$ cat src/rtl/wb_regfile_pkg.sv
`default_nettype none
// ============================================================================
// Module   : wb_regfile_pkg
// Brief    : Shared pipeline constants and writeback-select helpers.
// Revision : 1.0 - initial release
// ============================================================================
package wb_regfile_pkg;

    localparam int DATA_W   = 32;
    localparam int ADDR_W   = 5;

    localparam int REG_ZERO = 0;
    localparam int REG_RA   = 31;

    // Bit positions inside the MEM/WB in_ctl field
    localparam int WB_CTL_MEMTOREG = 2;
    localparam int WB_CTL_REGWRITE = 1;
    localparam int WB_CTL_JAL      = 0;
    localparam int WB_CTL_W        = 3;

    typedef enum logic [1:0] {
        WB_SRC_ALU = 2'd0,
        WB_SRC_MEM = 2'd1,
        WB_SRC_PC  = 2'd2
    } wb_src_e;

    // Link write beats a load: a jal never carries valid load data
    function automatic wb_src_e wb_src_sel(input logic mem_to_reg, input logic jal);
        wb_src_e src;
        src = WB_SRC_ALU;
        if (jal) begin
            src = WB_SRC_PC;
        end else if (mem_to_reg) begin
            src = WB_SRC_MEM;
        end
        return src;
    endfunction

endpackage
`default_nettype wire

$ cat src/rtl/wb_regfile_mux.sv
`default_nettype none
// ============================================================================
// Module   : wb_mux
// Brief    : Combinational 3:1 writeback value select (PC / load / ALU).
// Revision : 1.0 - initial release
// ============================================================================
module wb_mux
    import wb_regfile_pkg::*;
#(
    parameter int DATA_W = wb_regfile_pkg::DATA_W
) (
    input  logic              mem_to_reg,
    input  logic              jal,
    input  logic [DATA_W-1:0] dmem_rdata,
    input  logic [DATA_W-1:0] alu_out,
    input  logic [DATA_W-1:0] pc,
    output logic [DATA_W-1:0] wb_data
);

    wb_src_e w_src;

    assign w_src = wb_src_sel(mem_to_reg, jal);

    always_comb begin
        wb_data = alu_out;
        case (w_src)
            WB_SRC_PC:  wb_data = pc;
            WB_SRC_MEM: wb_data = dmem_rdata;
            default:    wb_data = alu_out;
        endcase
    end

endmodule
`default_nettype wire

$ cat src/rtl/wb_regfile.sv
`default_nettype none
// ============================================================================
// Module   : wb_regfile
// Brief    : Writeback select plus 32x32 register file with write-through bypass.
// Revision : 1.0 - initial release
// ============================================================================
module wb_regfile
    import wb_regfile_pkg::*;
#(
    parameter int DATA_W = wb_regfile_pkg::DATA_W,
    parameter int ADDR_W = wb_regfile_pkg::ADDR_W,
    parameter int NREGS  = 2**ADDR_W
) (
    input  logic              clk,
    input  logic              rst,
    input  logic              RegWrite,
    input  logic              MemtoReg,
    input  logic              Jal,
    input  logic [ADDR_W-1:0] wn,
    input  logic [DATA_W-1:0] dmem_rdata,
    input  logic [DATA_W-1:0] alu_out,
    input  logic [DATA_W-1:0] pc,
    input  logic [ADDR_W-1:0] rn1,
    input  logic [ADDR_W-1:0] rn2,
    output logic [DATA_W-1:0] rd1,
    output logic [DATA_W-1:0] rd2,
    output logic [DATA_W-1:0] wb_data,
    output logic              wb_valid
);

    localparam logic [ADDR_W-1:0] c_reg_zero = ADDR_W'(REG_ZERO);

    // r0 has no storage; it is hard-wired to zero at the read ports
    logic [DATA_W-1:0] r_regs [1:NREGS-1];

    wb_mux #(
        .DATA_W (DATA_W)
    ) u_wb_mux (
        .mem_to_reg (MemtoReg),
        .jal        (Jal),
        .dmem_rdata (dmem_rdata),
        .alu_out    (alu_out),
        .pc         (pc),
        .wb_data    (wb_data)
    );

    assign wb_valid = RegWrite && (wn != c_reg_zero);

    always_ff @(posedge clk or posedge rst) begin
        if (rst) begin
            for (int i = 1; i < NREGS; i++) begin
                r_regs[i] <= '0;
            end
        end else if (wb_valid) begin
            r_regs[wn] <= wb_data;
        end
    end

    // Reads return zero while in reset; bypass only applies outside reset
    always_comb begin
        rd1 = '0;
        if (!rst && (rn1 != c_reg_zero)) begin
            if (wb_valid && (wn == rn1)) begin
                rd1 = wb_data;
            end else begin
                rd1 = r_regs[rn1];
            end
        end
    end

    always_comb begin
        rd2 = '0;
        if (!rst && (rn2 != c_reg_zero)) begin
            if (wb_valid && (wn == rn2)) begin
                rd2 = wb_data;
            end else begin
                rd2 = r_regs[rn2];
            end
        end
    end

endmodule
`default_nettype wire

$ cat config.mk
export PLATFORM = asap7
export DESIGN_NAME = wb_regfile
export DESIGN_NICKNAME = d
export VERILOG_FILES = /design/src/rtl/wb_regfile_pkg.sv /design/src/rtl/wb_regfile_mux.sv /design/src/rtl/wb_regfile.sv
export SDC_FILE = /design/constraint.sdc
export NUM_CORES = 2
export LEC_CHECK = 0
export ABC_AREA = 1
export BUFFER_PORTS_ARGS = -buffer_cell BUFx4_ASAP7_75t_R
export CORE_MARGIN = 3
export CORE_UTILIZATION = 45
export CORNER = WC
export DETAILED_ROUTE_END_ITERATION = 7
export HOLD_SLACK_MARGIN = 3.0
export PLACE_DENSITY = 0.64
export REMOVE_ABC_BUFFERS = 1
export SLEW_MARGIN = 0
export SYNTH_ARGS = -nofsm -noshare
export SYNTH_HDL_FRONTEND = slang
export SYNTH_SLANG_ARGS = --single-unit
$ cat constraint.sdc
# times in ps, capacitances in fF
create_clock -name clk -period 5270 [get_ports clk]
set_clock_uncertainty 10 [all_clocks]
set_input_delay 790.5 -clock clk [delete_from_list [all_inputs] [get_ports clk]]
set_output_delay 790.5 -clock clk [all_outputs]
set_load 5 [all_outputs]
==> flow_summary.toml <==
[layout]
regMostFlops = "r_regs"
syn2layout_area_growth_pct = 6.91
nets = 8490
drive_gt1_share_pct = 8.14
largest_reg_flops = 992
top_regs = "r_regs: 992 flops"
fillers = 11400
diodes = 0
final_core_util_pct = 48.5

[die]
core_area_sq_um = 2220
die_h_um = 53.3
io-pin-count = 213
fp.dieW_um = 53.3
initial_core_util_pct = 45.3
die_area_sq_um = 2840
rows = 174

[min_path]
hold_path.class = "reg2reg"

[drt]
vias_per_cell = 8.59
first_pass_iters = 5
drcViolationCount = 0
ant_nets = 0
drt_iter0_drc = 1633
wl_per_cell_um = 3.42
drt_wl_total_mm = 30.3
vias = 76100

[grt]
grt_usage_pct = 12.4
grt_pass1_wl_mm = 43.2
grt_overflow = 0
grt_max_degree = 87
grt_pass1_vias = 64900

[yosys]
synth_comb_area_leader = "compound AO/OA/AOI/OAI gates"
synthDominantCellAreaShare_pct = 37.4
yosysWarnings = 1
synth-xor-area-share_pct = 0.159
syn_area_per_cell_sq_um = 0.131
netlist_area_sq_um = 1010
synth_fa_ha_area_share_pct = 0
synth_compound_area_share_pct = 37.3
synth_commonest_cells = "NOR2x1 (1242), AO21x1 (1221), AOI21x1 (1211)"
synthArstFlopShare_pct = 100
synthCells = 7657
synth-simple-area-share_pct = 16.6
ys_seq_area_share_pct = 37.4
synth.distinct_cells = 35
synth_flop_cell = "DFFASRHQNx1"
synth_area_leaders = "DFFASRHQNx1 (37%), AOI21x1 (14%), NOR2x1 (11%), AO21x1 (11%), OAI21x1 (10%)"
yosysMostFrequentCell = "NOR2x1"
ys_ff_latch = 992
yosys.area.top_type = "DFFASRHQNx1"

[sta]
finalSetupViolCount = 0
setup_slack_ps = 2767
post-route-period-util_pct = 47.5
max_slew_margin_pct = 0.228
max_freq_ghz = 0.400
rsz0062_at_grt = "no"
tightest_slew_ps = 319
hold_violations = 0
slew_viol_final = 0
period_needed_ps = 2503

[power]
peakVddDrop_v = 0.000321
power.density_nw_per_um2 = 606
total_leakage_power_nw = 8890

[place]
place.port_buffers = 212
post-place-ws_ps = 2809
hpwl_mm = 18.5
gp_congestion = 0.596

[clock_network]
root_buffer = "BUFx16f"
cts_hold_buf = 0
cts_sinks = 992
cts.clk_slew.worst_paths_ps = 23
post_cts.repair.setup_buffers = 0
cts_made_buffers = 59
htreeDepth = 2
cts_resized = 0
tritoncts = "built"
cts_buffer_depth = 3
clock_latency_ps = 134

[run_status]
status = "finished clean"

[job]
drv_cap = 0

[setup_path]
cp-end-kind = "output port"
crit_arrival_ps = 1702
critPathLaunchType = "input port"
crit_type = "in2out"
cp_max_fo = 53
required_ps = 4470
==> metrics by stage <==
step	std cells	hold WS, ps	cell area (sq um)	total power, mW	TNS (ps)
2_1_floorplan	7902	99.8	989	0.467	-428713
3_3_place_gp	8749	103	1040	0.479	0
3_5_place_dp	8749	102	1040	0.482	0
4_1_cts	8855	103	1080	0.651	0
5_1_grt	8855	106	1080	0.671	0
6_report	8855	103	1080	0.652	0
==> metal layers <==
layer | track usage, % | part of all wire, % | up-vias | wire (um)
M1 | - | - | 25800 | -
M2 | 29.7 | 35 | 43800 | 10700
M3 | 25.4 | 49 | 5924 | 14800
M4 | 3.26 | 13 | 465 | 4010
M5 | 1.96 | 2.4 | 8 | 717
M6 | 0 | 0.050 | 2 | 15
M7 | 0 | 0 | - | 0
==> cells by family after synthesis <==
logic type	after synthesis
AND/OR/NAND/NOR	1853
buffers and inverters	1324
flip-flops	992
other	1
XOR/XNOR	10
AO/OA/AOI/OAI	3477
==> power breakdown <==
part / leakage [nW] / internal, mW / total [mW] / switching [mW]
clock network: 703 / 0.105 / 0.170 / 0.0642
registers: 2540 / 0.221 / 0.274 / 0.0504
logic: 5640 / 0.0920 / 0.208 / 0.110
==> final timing paths <==
| kind | from | end | slack [ps] | cells after the start |
|---|---|---|---|---|
| worst min-delay path | r_regs[981]$_DFFE_PP0P_ | r_regs[981]$_DFFE_PP0P_ | 103 | 2 |
| worst max register to register | r_regs[27]$_DFFE_PP0P_ | r_regs[27]$_DFFE_PP0P_ | 5057 | 2 |
| max in group asynchronous | rst | r_regs[681]$_DFFE_PP0P_ | 3973 | 5 |
| worst min register to register | r_regs[981]$_DFFE_PP0P_ | r_regs[981]$_DFFE_PP0P_ | 103 | 2 |
| worst max-delay path | rn2[0] | rd2[17] | 2767 | 14 |
| min in group asynchronous | rst | r_regs[125]$_DFFE_PP0P_ | 709 | 2 |
==> layout by cell type, fill, tap and decap left out, drive strengths merged, types with 21 or more instances in the layout <==
| master | instances |
|---|---|
| AOI221 | 21 |
| NOR2 | 1246 |
| INV | 584 |
| DFFASRHQN | 992 |
| OA21 | 49 |
| OAI22 | 24 |
| OAI21 | 863 |
| NOR3 | 48 |
| BUF | 511 |
| AND2 | 74 |
| AOI21 | 1211 |
| NAND2 | 447 |
| AOI22 | 67 |
| AO21 | 1221 |
| TIEHI | 992 |
==> final cells by class <==
type / instances / area (sq um) / area share (%)
timing repair buffer: 411 / 41.1 / 3.82
tie: 992 / 43.4 / 4.03
multi-input combinational: 5340 / 544 / 50.5
inverter: 578 / 26.5 / 2.47
tap: 436 / 12.7 / 1.18
sequential: 992 / 376 / 35.0
clock inverter: 6 / 0.481 / 0.0447
clock buffer: 100 / 31.8 / 2.96
==> worst max-delay path, stage by stage <==
cell and delay (ps):
BUFx12 33, BUFx2 66, BUFx5 90, BUFx6f 85, BUFx5 130, BUFx3 134
OA21x2 68, NAND2x1 16, AOI21x1 21, OAI21x1 24, NAND2x1 26, NAND2x1 24
AOI21x1 20, BUFx4 49
Power figures use the tool's default switching activity.
